`config.mk`:
```
export PLATFORM = ihp-sg13g2
export DESIGN_NAME = text_overlay
export DESIGN_NICKNAME = d
export VERILOG_FILES = /design/src/rtl/text_overlay.sv
export SDC_FILE = /design/constraint.sdc
export NUM_CORES = 1
export LEC_CHECK = 0
export ABC_CLOCK_PERIOD_IN_PS = 1900
export BUFFER_PORTS_ARGS = -buffer_cell sg13g2_buf_2
export CAP_MARGIN = 20
export CORE_AREA = 24 24 222 225
export DETAILED_ROUTE_END_ITERATION = 16
export DIE_AREA = 0 0 246 249
export PLACE_DENSITY = 0.79
export SLEW_MARGIN = 20
export SYNTH_ARGS = -nofsm -noshare
export SYNTH_HDL_FRONTEND = slang
export SYNTH_SLANG_ARGS = --single-unit
```
`constraint.sdc`:
```
create_clock -name clk -period 1.9 [get_ports clk]
set_input_delay 0.19 -clock clk [delete_from_list [all_inputs] [get_ports clk]]
set_output_delay 0.19 -clock clk [all_outputs]
set_load 0.03 [all_outputs]
```
`src/rtl/text_overlay.sv`:
```
// text_overlay: character-cell text renderer between the VGA sync generator
// and the colour mux. Holds a buffer of 6-bit glyph codes, maps each pixel
// coordinate to a cell and a glyph row/column for the glyph ROM, and returns
// the ROM pixel aligned with sync/blank delayed by three cycles.
//
// Ports:
//   clk, reset                 pixel clock, asynchronous active-high reset
//   pixel_x, pixel_y           current pixel coordinate from the sync generator
//   video_on, hsync_in, vsync_in  active-video flag and syncs
//   wr_en, wr_addr, wr_data    buffer write port (addr = row*TEXT_COLS + col)
//   char_index, glyph_row, glyph_column  glyph ROM address
//   glyph_pixel                combinational glyph ROM result
//   text_pixel, text_valid     foreground pixel and in-window flag
//   video_on_out, hsync_out, vsync_out  inputs delayed three cycles
//   clear_busy                 high while the post-reset buffer clear runs
module text_overlay #(
    parameter int unsigned TEXT_COLS  = 16,
    parameter int unsigned TEXT_ROWS  = 2,
    parameter int unsigned ADDR_W     = 5,
    parameter int unsigned ORIGIN_X   = 256,
    parameter int unsigned ORIGIN_Y   = 32,
    parameter int unsigned SCALE_LOG2 = 1,
    parameter int unsigned BLANK_CODE = 31
) (
    input  logic              clk,
    input  logic              reset,
    input  logic [9:0]        pixel_x,
    input  logic [9:0]        pixel_y,
    input  logic              video_on,
    input  logic              hsync_in,
    input  logic              vsync_in,
    input  logic              wr_en,
    input  logic [ADDR_W-1:0] wr_addr,
    input  logic [5:0]        wr_data,
    output logic [5:0]        char_index,
    output logic [2:0]        glyph_row,
    output logic [2:0]        glyph_column,
    input  logic              glyph_pixel,
    output logic              text_pixel,
    output logic              text_valid,
    output logic              video_on_out,
    output logic              hsync_out,
    output logic              vsync_out,
    output logic              clear_busy
);

    localparam int unsigned CELLS      = TEXT_COLS * TEXT_ROWS;
    localparam int unsigned CELL_SHIFT = 3 + SCALE_LOG2;
    localparam int unsigned WIN_W      = TEXT_COLS << CELL_SHIFT;
    localparam int unsigned WIN_H      = TEXT_ROWS << CELL_SHIFT;
    localparam int unsigned DEPTH      = 1 << ADDR_W;

    typedef enum logic {
        CLEAR = 1'b0,
        RUN   = 1'b1
    } state_t;

    state_t            state;
    logic [ADDR_W-1:0] clear_cnt;

    logic [5:0] char_buf [DEPTH];

    // S1 registers
    logic              s1_in_win;
    logic [ADDR_W-1:0] s1_cell_col;
    logic [ADDR_W-1:0] s1_cell_row;
    logic [2:0]        s1_gcol;
    logic [2:0]        s1_grow;
    logic              s1_video;
    logic              s1_hsync;
    logic              s1_vsync;

    // S2 registers (glyph row/column and char_index are the S2 outputs)
    logic              s2_in_win;
    logic              s2_video;
    logic              s2_hsync;
    logic              s2_vsync;

    // Offsets are 11 bits so coordinates left of/above the origin fail the
    // explicit >= compare instead of wrapping into the window.
    logic [10:0]       dx_c;
    logic [10:0]       dy_c;
    logic              in_win_c;
    logic [ADDR_W-1:0] rd_addr_c;

    assign dx_c = 11'(pixel_x) - 11'(ORIGIN_X);
    assign dy_c = 11'(pixel_y) - 11'(ORIGIN_Y);

    assign in_win_c = (pixel_x >= 10'(ORIGIN_X)) && (dx_c < 11'(WIN_W)) &&
                      (pixel_y >= 10'(ORIGIN_Y)) && (dy_c < 11'(WIN_H));

    assign rd_addr_c = ADDR_W'(s1_cell_row * ADDR_W'(TEXT_COLS) + s1_cell_col);

    // Buffer write port: the clear sweep owns it until RUN; user writes
    // beyond the last cell are dropped rather than wrapped.
    logic              mem_we_c;
    logic [ADDR_W-1:0] mem_waddr_c;
    logic [5:0]        mem_wdata_c;

    always_comb begin
        mem_we_c    = 1'b0;
        mem_waddr_c = wr_addr;
        mem_wdata_c = wr_data;
        if (state == CLEAR) begin
            mem_we_c    = 1'b1;
            mem_waddr_c = clear_cnt;
            mem_wdata_c = 6'(BLANK_CODE);
        end else if (wr_en && (32'(wr_addr) < CELLS)) begin
            mem_we_c = 1'b1;
        end
    end

    // Character buffer storage; a same-edge read sees the old code.
    always_ff @(posedge clk) begin
        if (mem_we_c) begin
            char_buf[mem_waddr_c] <= mem_wdata_c;
        end
    end

    // Clear FSM and the three-stage pixel pipeline
    always_ff @(posedge clk or posedge reset) begin
        if (reset) begin
            state        <= CLEAR;
            clear_cnt    <= '0;
            clear_busy   <= 1'b1;
            s1_in_win    <= 1'b0;
            s1_cell_col  <= '0;
            s1_cell_row  <= '0;
            s1_gcol      <= '0;
            s1_grow      <= '0;
            s1_video     <= 1'b0;
            s1_hsync     <= 1'b0;
            s1_vsync     <= 1'b0;
            s2_in_win    <= 1'b0;
            s2_video     <= 1'b0;
            s2_hsync     <= 1'b0;
            s2_vsync     <= 1'b0;
            char_index   <= 6'(BLANK_CODE);
            glyph_row    <= '0;
            glyph_column <= '0;
            text_pixel   <= 1'b0;
            text_valid   <= 1'b0;
            video_on_out <= 1'b0;
            hsync_out    <= 1'b0;
            vsync_out    <= 1'b0;
        end else begin
            case (state)
                CLEAR: begin
                    if (clear_cnt == ADDR_W'(CELLS - 1)) begin
                        state      <= RUN;
                        clear_busy <= 1'b0;
                    end
                    clear_cnt <= clear_cnt + ADDR_W'(1);
                end
                RUN: begin
                    clear_busy <= 1'b0;
                end
                default: begin
                    state <= CLEAR;
                end
            endcase

            // S1: coordinate to cell / glyph position
            s1_in_win   <= in_win_c;
            s1_cell_col <= ADDR_W'(dx_c >> CELL_SHIFT);
            s1_cell_row <= ADDR_W'(dy_c >> CELL_SHIFT);
            s1_gcol     <= 3'(dx_c >> SCALE_LOG2);
            s1_grow     <= 3'(dy_c >> SCALE_LOG2);
            s1_video    <= video_on;
            s1_hsync    <= hsync_in;
            s1_vsync    <= vsync_in;

            // S2: buffer read; outside the window the ROM sees the blank glyph
            char_index   <= s1_in_win ? char_buf[rd_addr_c] : 6'(BLANK_CODE);
            glyph_row    <= s1_grow;
            glyph_column <= s1_gcol;
            s2_in_win    <= s1_in_win;
            s2_video     <= s1_video;
            s2_hsync     <= s1_hsync;
            s2_vsync     <= s1_vsync;

            // S3: gate the ROM pixel
            text_pixel   <= glyph_pixel & s2_in_win & s2_video & (state == RUN);
            text_valid   <= s2_in_win;
            video_on_out <= s2_video;
            hsync_out    <= s2_hsync;
            vsync_out    <= s2_vsync;
        end
    end

endmodule

```
Word level (Yosys, flattened, before mapping)
Memories as Yosys holds them, arrays and structs flattened.
Index checks and enable logic that the tools add are counted.
{ "word_totals": {"ff_bits": 44, "ram_bits": 192, "output_inout_bits": 18, "word_cells": 52, "mem_count": 1} }
{ "mem_list": {"columns": ["name", "depth", "width", "rd", "rd_ports_with_merged_regs", "wr", "line", "text"], "rows": [
  ["char_buf", 32, 6, 1, 0, 1, "61", "logic [5:0] char_buf [DEPTH];"]
]} }
{ "op_classes": {"addsub": 4, "n_lt_le_gt_ge": 4, "eq_ne": 2, "n_mux": 11, "bitwise_logic": 4, "n_reduce_logical": 3} }
{ "op_table": {"columns": ["cell", "count"], "rows": [
  ["two-way mux 6 bit", 2],
  ["< comparator 11 x 6 -> 1 bit, second input constant", 1],
  ["< comparator 11 x 9 -> 1 bit, second input constant", 1],
  ["subtractor 10 x 6 -> 11 bit, second input constant", 1],
  ["subtractor 10 x 9 -> 11 bit, second input constant", 1],
  ["greater-or-equal comparator 10 x 6 -> 1 bit, second input constant", 1],
  ["greater-or-equal comparator 10 x 9 -> 1 bit, second input constant", 1],
  ["two-way mux 1 bit", 7],
  ["adder 5 x 1 -> 5 bit, second input constant", 1],
  ["adder 5 bit", 1],
  ["equality test 5 bit, second input constant", 1],
  ["two-way mux 5 bit", 1],
  ["bitwise AND 1 bit", 3],
  ["logical AND 1 bit", 3],
  ["!= test 2 x 1 -> 1 bit, second input constant", 1],
  ["one-hot mux 1 bit (2 select lines)", 1],
  ["inverter 1 bit", 1]
]} }

Longest topological paths before layout
Gate-level depths: netlist of run 1.
{ "logic_depth": {"ltp_word": 5, "mapped_depth": 9} }

Least setup slack after synthesis of run 1
Ideal clock, no wire load.
{ "synth_timing": {"kind": "register to register", "startpoint": "register state", "endpoint": "memory char_buf[14][0]", "t_arrival_ns": 1.028, "t_required_ns": 1.778, "slack_ns": 0.750, "path_stages_with_launch": 9, "n_path_buf": 4, "cell_sequence": "dfrbpq_1 -> buf_8 -> buf_8 -> mux2_1 -> buf_2 -> nor2b_2 -> nor2b_2 -> buf_8 -> mux2_1"} }
{ "synth_between": {"elab_chain_cells": 3, "elab_cells_between_ends": 5, "classes_between": "mux (5)"} }
{ "synth_lines": {"columns": ["item", "line", "text"], "rows": [
  ["start: declaration", "58", "state_t state;"],
  ["start signal: assignment", "123", "state <= CLEAR;"],
  ["start signal: assignment", "150", "state <= RUN;"],
  ["start signal: assignment", "159", "state <= CLEAR;"],
  ["two-way mux 1 bit", "104", "if (state == CLEAR) begin"],
  ["two-way mux 1 bit", "115", "if (mem_we_c) begin"],
  ["two-way mux 1 bit (not written as such)", "116", "char_buf[mem_waddr_c] <= mem_wdata_c;"],
  ["end: declaration", "61", null]
]} }
Parallel ways exist; a longest one is shown, timed or not.

Final worst setup path of run 1
{ "layout_timing": {"startpoint": "register state", "endpoint": "memory char_buf[10][4]"} }
The elaborated chain is that of the path after synthesis.

==> results.md, run 1 <==
- Final Skew: 0.007331 ns
- DIE AREA: 61250 µm²
- Distinct cells, synth: 31
- Cell Area, Placed: 21140 µm²
- Via count: 5988
- Static leakage: 1176 nW
- Switch Pwr: 1.849 mW
- Most common cell after layout, fill and taps aside: dfrbpq_1
- Endpoints failing setup: 0
- Worst-Skew Late Latency: 0.29 ns
- Max Clk Rate: 613.1 MHz
- Sw Share: 15.57%
- Max-slew violation count: 0
- Fin crit share: 85.84%
- Clock transition at path regs: 0.03 ns
- Place WS: 0.3230 ns
- I/O pin count: 56
- Commonest cells after routing, fill and taps aside: 236 x dfrbpq_1, 195 x mux2_1, 192 x tiehi
- Vias in the first global route: 6736
- Max cap viols: 0
- Util after Layout: 59.33%
- Largest net degree at the start of global routing: 9
- Synthesized area: 19370 µm²
- VDD IR max: 16880 µV
- Setup WS post-layout: 0.2691 ns
- Setup TNS: 0 ns
- Gate power share: 6.1%
- CP startpoint kind: flip-flop
- Total gr overflow: 0
- DRT Wirelength: 32250 µm
- Clock power share: 35.5%
- Synth Warn #: 1
- Post-synthesis sequential area ratio: 59.70%
- DRC: 0
- Total Routing Usage GR: 7.043%
- Share of layout cells above drive strength 1: 13.18%
- Critical Path Fanout Max: 8
- Fin crit period: 1.631 ns
- Worst min path class: input port to flip-flop
- First-pass GRT wire length: 49910 µm
- Die X: 246 µm
- TritonCTS Buffers: 39
- DP HPWL: 23990 µm
- Flops & latches, synth: 236
- Routed Antenna Nets: 0
- Ant. Diodes: 0
- Root buf cell: buf_8
- Initial antenna violation count: 0
- Worst Hold Margin: 0.02765 ns
- RSZ-0062 raised after global routing: no
- CP required: 2.06 ns
- Max-fanout violation count: 0
- Final Hold Viols: 0
- Taps Inserted: 0
- Worst Tran Pin Value: 0.4262 ns
- Drt via density: 5.848
- Drt pass-1 iters: 4
- H-Tree Depth: 3
- Initial Utilization: 49.82%
- CP arrival: 1.80 ns
- Crit. End Element: flip-flop
- Post-CTS setup buffer count: 0
- Routed WL per cell: 31.49 µm
- Final Cell Area: 23060 µm²
- Syn Inst Count: 713
- Int Power: 10.03 mW
- Final nets: 1061
- IO buf count: 53
- Slew HR: 83.00%
- Initial drt markers: 235
- Clock Path Buffers: 3
- Status: finished, final reports clean
- CTS tree: built
- CTS sink count: 236
- CP Class: flip-flop to flip-flop
- Gpl congestion: 0.4871
- P&R area growth vs syn: 19.09%
- Mean area per synthesized cell: 27.16 µm²
- Row count: 52
- Register share of total power: 58.4%
- Die H: 249 µm
- Placeable Area: 38870 µm²
- Pwr dens: 515.0 nW/µm²
per-stage QoR:
stage,power (mW),cells
after CTS,11.91,1023
after global routing,12.18,1024
after global placement,7.648,967
after floorplan,7.481,904
after detailed placement,7.678,967
final,11.88,1024
area by class of cell:
type | count | area [µm²]
multi-input combinational | 394 | 6949
inverter | 11 | 59.88
fill | 1802 | 15810
clock inverter | 1 | 10.89
tie | 192 | 1393
clock buffer | 41 | 1664
sequential | 236 | 11560
timing repair buffer | 149 | 1424
state kept, by name (all words and copies together), names as in the netlist, 3 cells and up:
signal / count
s1_cell_col: 5
s1_grow: 3
s1_gcol: 3
char_index: 6
glyph_row: 3
clear_cnt: 5
char_buf: 192
glyph_column: 3
path summary, 6_finish.rpt:
| path | startpoint | to | slack, ns | cells past startpoint |
|---|---|---|---|---|
| worst max-delay path | state | char_buf[10][4] | 0.27 | 5 |
| worst min-delay path | pixel_y[6] | s1_in_win | 0.03 | 2 |
| worst max register to register | state | char_buf[10][4] | 0.27 | 5 |
| worst min register to register | s1_grow[2] | glyph_row[2] | 0.19 | 0 |
| max in group asynchronous | reset | glyph_column[2] | 1.19 | 4 |
| min in group asynchronous | reset | glyph_row[2] | 0.26 | 2 |
cells by family after synthesis:
kind of cell              share of synthesized area (%)
other                                           0.03748
xor gates and xnor gates                         0.5247
AOI/OAI and AO/OA                                 1.367
and+or+nand+nor                                   5.687
DFF                                               59.70
muxes                                             28.31
buffers and inverters                             4.376
worst max-delay path: stages, from the launching register on:
cell and delay, ns:
dfrbpq_1 0.21, buf_1 0.17, o21ai_1 0.36, and2_1 0.24, nand2b_1 0.31, mux2_1 0.22
what timing repair did:
action,4_1_cts,5_1_grt
gates resized for setup,0,0
hold endpoints to repair,14,1
hold buffers,14,1
cells in the mapped netlist:
| cell type | n | share of area, % |
|---|---|---|
| a21o_1 | 3 | 0.20 |
| a21oi_1 | 1 | 0.047 |
| a22oi_1 | 5 | 0.28 |
| and2_1 | 4 | 0.19 |
| and3_1 | 1 | 0.066 |
| and4_1 | 2 | 0.15 |
| buf_1 | 31 | 1.2 |
| buf_2 | 15 | 0.70 |
| buf_4 | 18 | 1.3 |
| buf_8 | 7 | 0.85 |
| dfrbpq_1 | 236 | 60 |
| inv_1 | 11 | 0.31 |
| mux2_1 | 195 | 18 |
| mux4_1 | 51 | 10 |
| nand2_1 | 9 | 0.34 |
| nand2_2 | 8 | 0.45 |
| nand2b_1 | 32 | 1.5 |
| nand3_1 | 11 | 0.52 |
| nand3b_1 | 2 | 0.13 |
| nand4_1 | 7 | 0.39 |
| nor2_1 | 6 | 0.22 |
| nor2_2 | 8 | 0.45 |
| nor2b_1 | 4 | 0.19 |
| nor2b_2 | 6 | 0.39 |
| nor3_1 | 5 | 0.23 |
| nor4_1 | 5 | 0.28 |
| o21ai_1 | 18 | 0.84 |
| or2_1 | 4 | 0.19 |
| tiehi | 1 | 0.037 |
| xnor2_1 | 6 | 0.45 |
| xor2_1 | 1 | 0.075 |
power groups by stage:
stage | sequential [mW] | clock, mW | combinational (mW)
2_1_floorplan | 6.93 | 0 | 0.550
3_3_place_gp | 6.97 | 0 | 0.680
3_5_place_dp | 6.98 | 0 | 0.696
4_1_cts | 6.94 | 4.25 | 0.720
5_1_grt | 6.96 | 4.43 | 0.787
6_report | 6.93 | 4.22 | 0.725
metal layers:
layer | GRT usage (%) | routed length, µm | up-vias
Metal4 | 0.2907 | 625 | 0
Metal2 | 17.50 | 17610 | 2706
Metal3 | 11.11 | 14010 | 59
Metal5 | 0 | 0 | -
Metal1 | - | - | 3223
No activity file was read; power rests on OpenSTA's default activity.
==> run 2: changes to the inputs <==
Settings changed: PLACE_DENSITY 0.79 to 0.72.
==> run 2 against run 1 <==
Against the previous run: die area unchanged; sequential cell count unchanged; wire length increased by 0.47%; fmax decreased by 3.2%; register-to-register slack got worse by 0.05 ns; via count increased by 1.4%; global-route usage about the same; clock-buffer cell count unchanged; power about the same; non-clock buffer count decreased by 4; sequential power about the same; largest cell class unchanged.
==> results.md, run 2 (synthesis results as in run 1) <==
- Status: finished, final reports clean
- Commonest cells after routing, fill and taps aside: 236 x dfrbpq_1, 195 x mux2_1, 192 x tiehi
- Max-slew violation count: 0 (unchanged)
- Worst r2r src: state
- DP HPWL: 23240 µm (-3.1%)
- Worst min path class: input port to flip-flop
- Most common cell after layout, fill and taps aside: dfrbpq_1
- Via count: 6074 (+1.4%)
- Ant. Diodes: 0 (unchanged)
- Initial Utilization: 49.82% (unchanged)
- Final Skew: 0.008281 ns (+0.0009500 ns)
- Slew HR: 79.75% (-3.3 points)
- RSZ-0062 raised after global routing: no
- Post_cts resized: 0 (unchanged)
- Fin crit share: 88.68% (+2.8 points)
- P&R area growth vs syn: 18.74%
- DRC: 0 (unchanged)
- Share of layout cells above drive strength 1: 13.04% (-0.14 points)
- Placeable Area: 38870 µm² (unchanged)
- Drt via density: 5.955 (+1.8%)
- Worst Hold Margin: 0.06678 ns (+0.03913 ns)
- Max reg flops: 192 (unchanged)
- Routed Antenna Nets: 0 (unchanged)
- CP startpoint kind: flip-flop
- Max cap viols: 0 (unchanged)
- Largest Register: char_buf
- Crit path from: state
- Fin crit period: 1.685 ns (+0.05402 ns)
- Die H: 249 µm (unchanged)
- Drt pass-1 iters: 4 (unchanged)
- Clock transition at path regs: 0.02 ns (about the same)
- Die X: 246 µm (unchanged)
- Worst-Skew Late Latency: 0.29 ns (about the same)
- Taps Inserted: 0 (unchanged)
- Static leakage: 1175 nW (about the same)
- Gpl congestion: 0.4723 (-3.0%)
- Final Cell Area: 22990 µm² (-0.30%)
- Endpoints failing setup: 0 (unchanged)
- First-pass GRT wire length: 49410 µm (-1.0%)
- Critical Path Fanout Max: 8 (unchanged)
- I/O pin count: 56 (unchanged)
- Wire length on Metal2: 17790 µm (+0.99%)
- Final nets: 1057 (-0.38%)
- CTS sink count: 236 (unchanged)
- Max-fanout violation count: 0 (unchanged)
- Initial drt markers: 226 (-3.8%)
- Crit. End Element: flip-flop
- Max Clk Rate: 593.5 MHz (-3.2%)
- Pwr dens: 516.0 nW/µm² (+0.21%)
- Total gr overflow: 0 (unchanged)
- Total Routing Usage GR: 7.038% (about the same)
- Detail Route Metal4 WL: 358 µm (-43%)
- Critical hold path startpoint: glyph_pixel
- Final Hold Viols: 0 (unchanged)
- CP Class: flip-flop to flip-flop
- Row count: 52 (unchanged)
- DIE AREA: 61250 µm² (unchanged)
- DRT Wirelength: 32400 µm (+0.47%)
- Vias in the first global route: 6567 (-2.5%)
- CTS tree: built
- Largest regs: char_buf (192), char_index (6)
- Routed WL per cell: 31.76 µm (+0.86%)
- CP required: 2.07 ns (about the same)
- Root buf cell: buf_8
- Clock Path Buffers: 3 (unchanged)
- VDD IR max: 6434 µV (-62%)
- CP arrival: 1.85 ns (+0.05 ns)
- Metal3 Wirelength: 14250 µm (+1.7%)
- Setup TNS: 0 ns (unchanged)
- H-Tree Depth: 3 (unchanged)
- Cell Area, Placed: 21030 µm² (-0.56%)
- IO buf count: 53 (unchanged)
- Initial antenna violation count: 0 (unchanged)
- Largest net degree at the start of global routing: 9 (unchanged)
- TritonCTS Buffers: 39 (unchanged)
- Worst Tran Pin Value: 0.5077 ns (+0.08151 ns)
-- run 2: cell types whose count changed in the layout (fill, tap and decap cells not counted) --
cell	delta
dlygate4sd3_1	+3
buf_8	-4
buf_4	-1
buf_2	+3
buf_1	-5
-- run 2: layout make-up --
class / instances / area, µm²
fillers: 1835 / 15880
flip-flops and latches: 236 / 11560
clock inverters: 1 / 10.89
clock buffers: 41 / 1664
repair buffers: 145 / 1355
multi-input cells: 394 / 6949
inverters: 11 / 59.88
tie cells: 192 / 1393
-- run 2: final timing paths --
kind,end,depth (start not counted),slack (ns)
worst max-delay path,char_buf[6][4],6,0.22
worst min-delay path,text_pixel,2,0.07
worst max register to register,char_buf[6][4],6,0.22
worst min register to register,hsync_out,0,0.19
max in group asynchronous,clear_cnt[0],4,1.22
min in group asynchronous,hsync_out,2,0.29
-- run 2: per-stage QoR --
step	utilization, %	instances	setup slack [ns]	power (mW)
after floorplan	-	904	0.7344	7.481
after global placement	54.09	960	0.3030	7.643
after detailed placement	54.09	960	0.2459	7.661
after CTS	59.07	1018	0.2256	11.91
after global routing	59.15	1020	0.1102	12.18
final	59.15	1020	0.2151	11.87
-- run 2: critical path: stages (launching register included) --
cell and delay, ns:
dfrbpq_1 0.27, buf_1 0.20, nor2_1 0.06, a22oi_1 0.40, nand2b_1 0.17, buf_1 0.23, mux2_1 0.22
-- run 2: where the power goes --
| part | switching [mW] | total (mW) | internal (mW) |
|---|---|---|---|
| Combinational | 0.294 | 0.715 | 0.421 |
| Sequential | 0.123 | 6.93 | 6.81 |
| Clock | 1.43 | 4.22 | 2.79 |
| Total | 1.84 | 11.9 | 10.0 |
-- run 2: metal layers --
| metal | part of all wire, % | up-vias | track usage [%] |
|---|---|---|---|
| Metal3 | 44 | 68 | 11.33 |
| Metal2 | 55 | 2783 | 17.49 |
| Metal4 | 1.1 | 2 | 0 |
| Metal1 | - | 3221 | - |
| Metal5 | 0.0093 | - | 0 |
-- run 2: timing repair --
item                      4_1_cts  5_1_grt
hold buffers                   16        2
hold endpoints to repair       16        1
setup buffers                   0        0
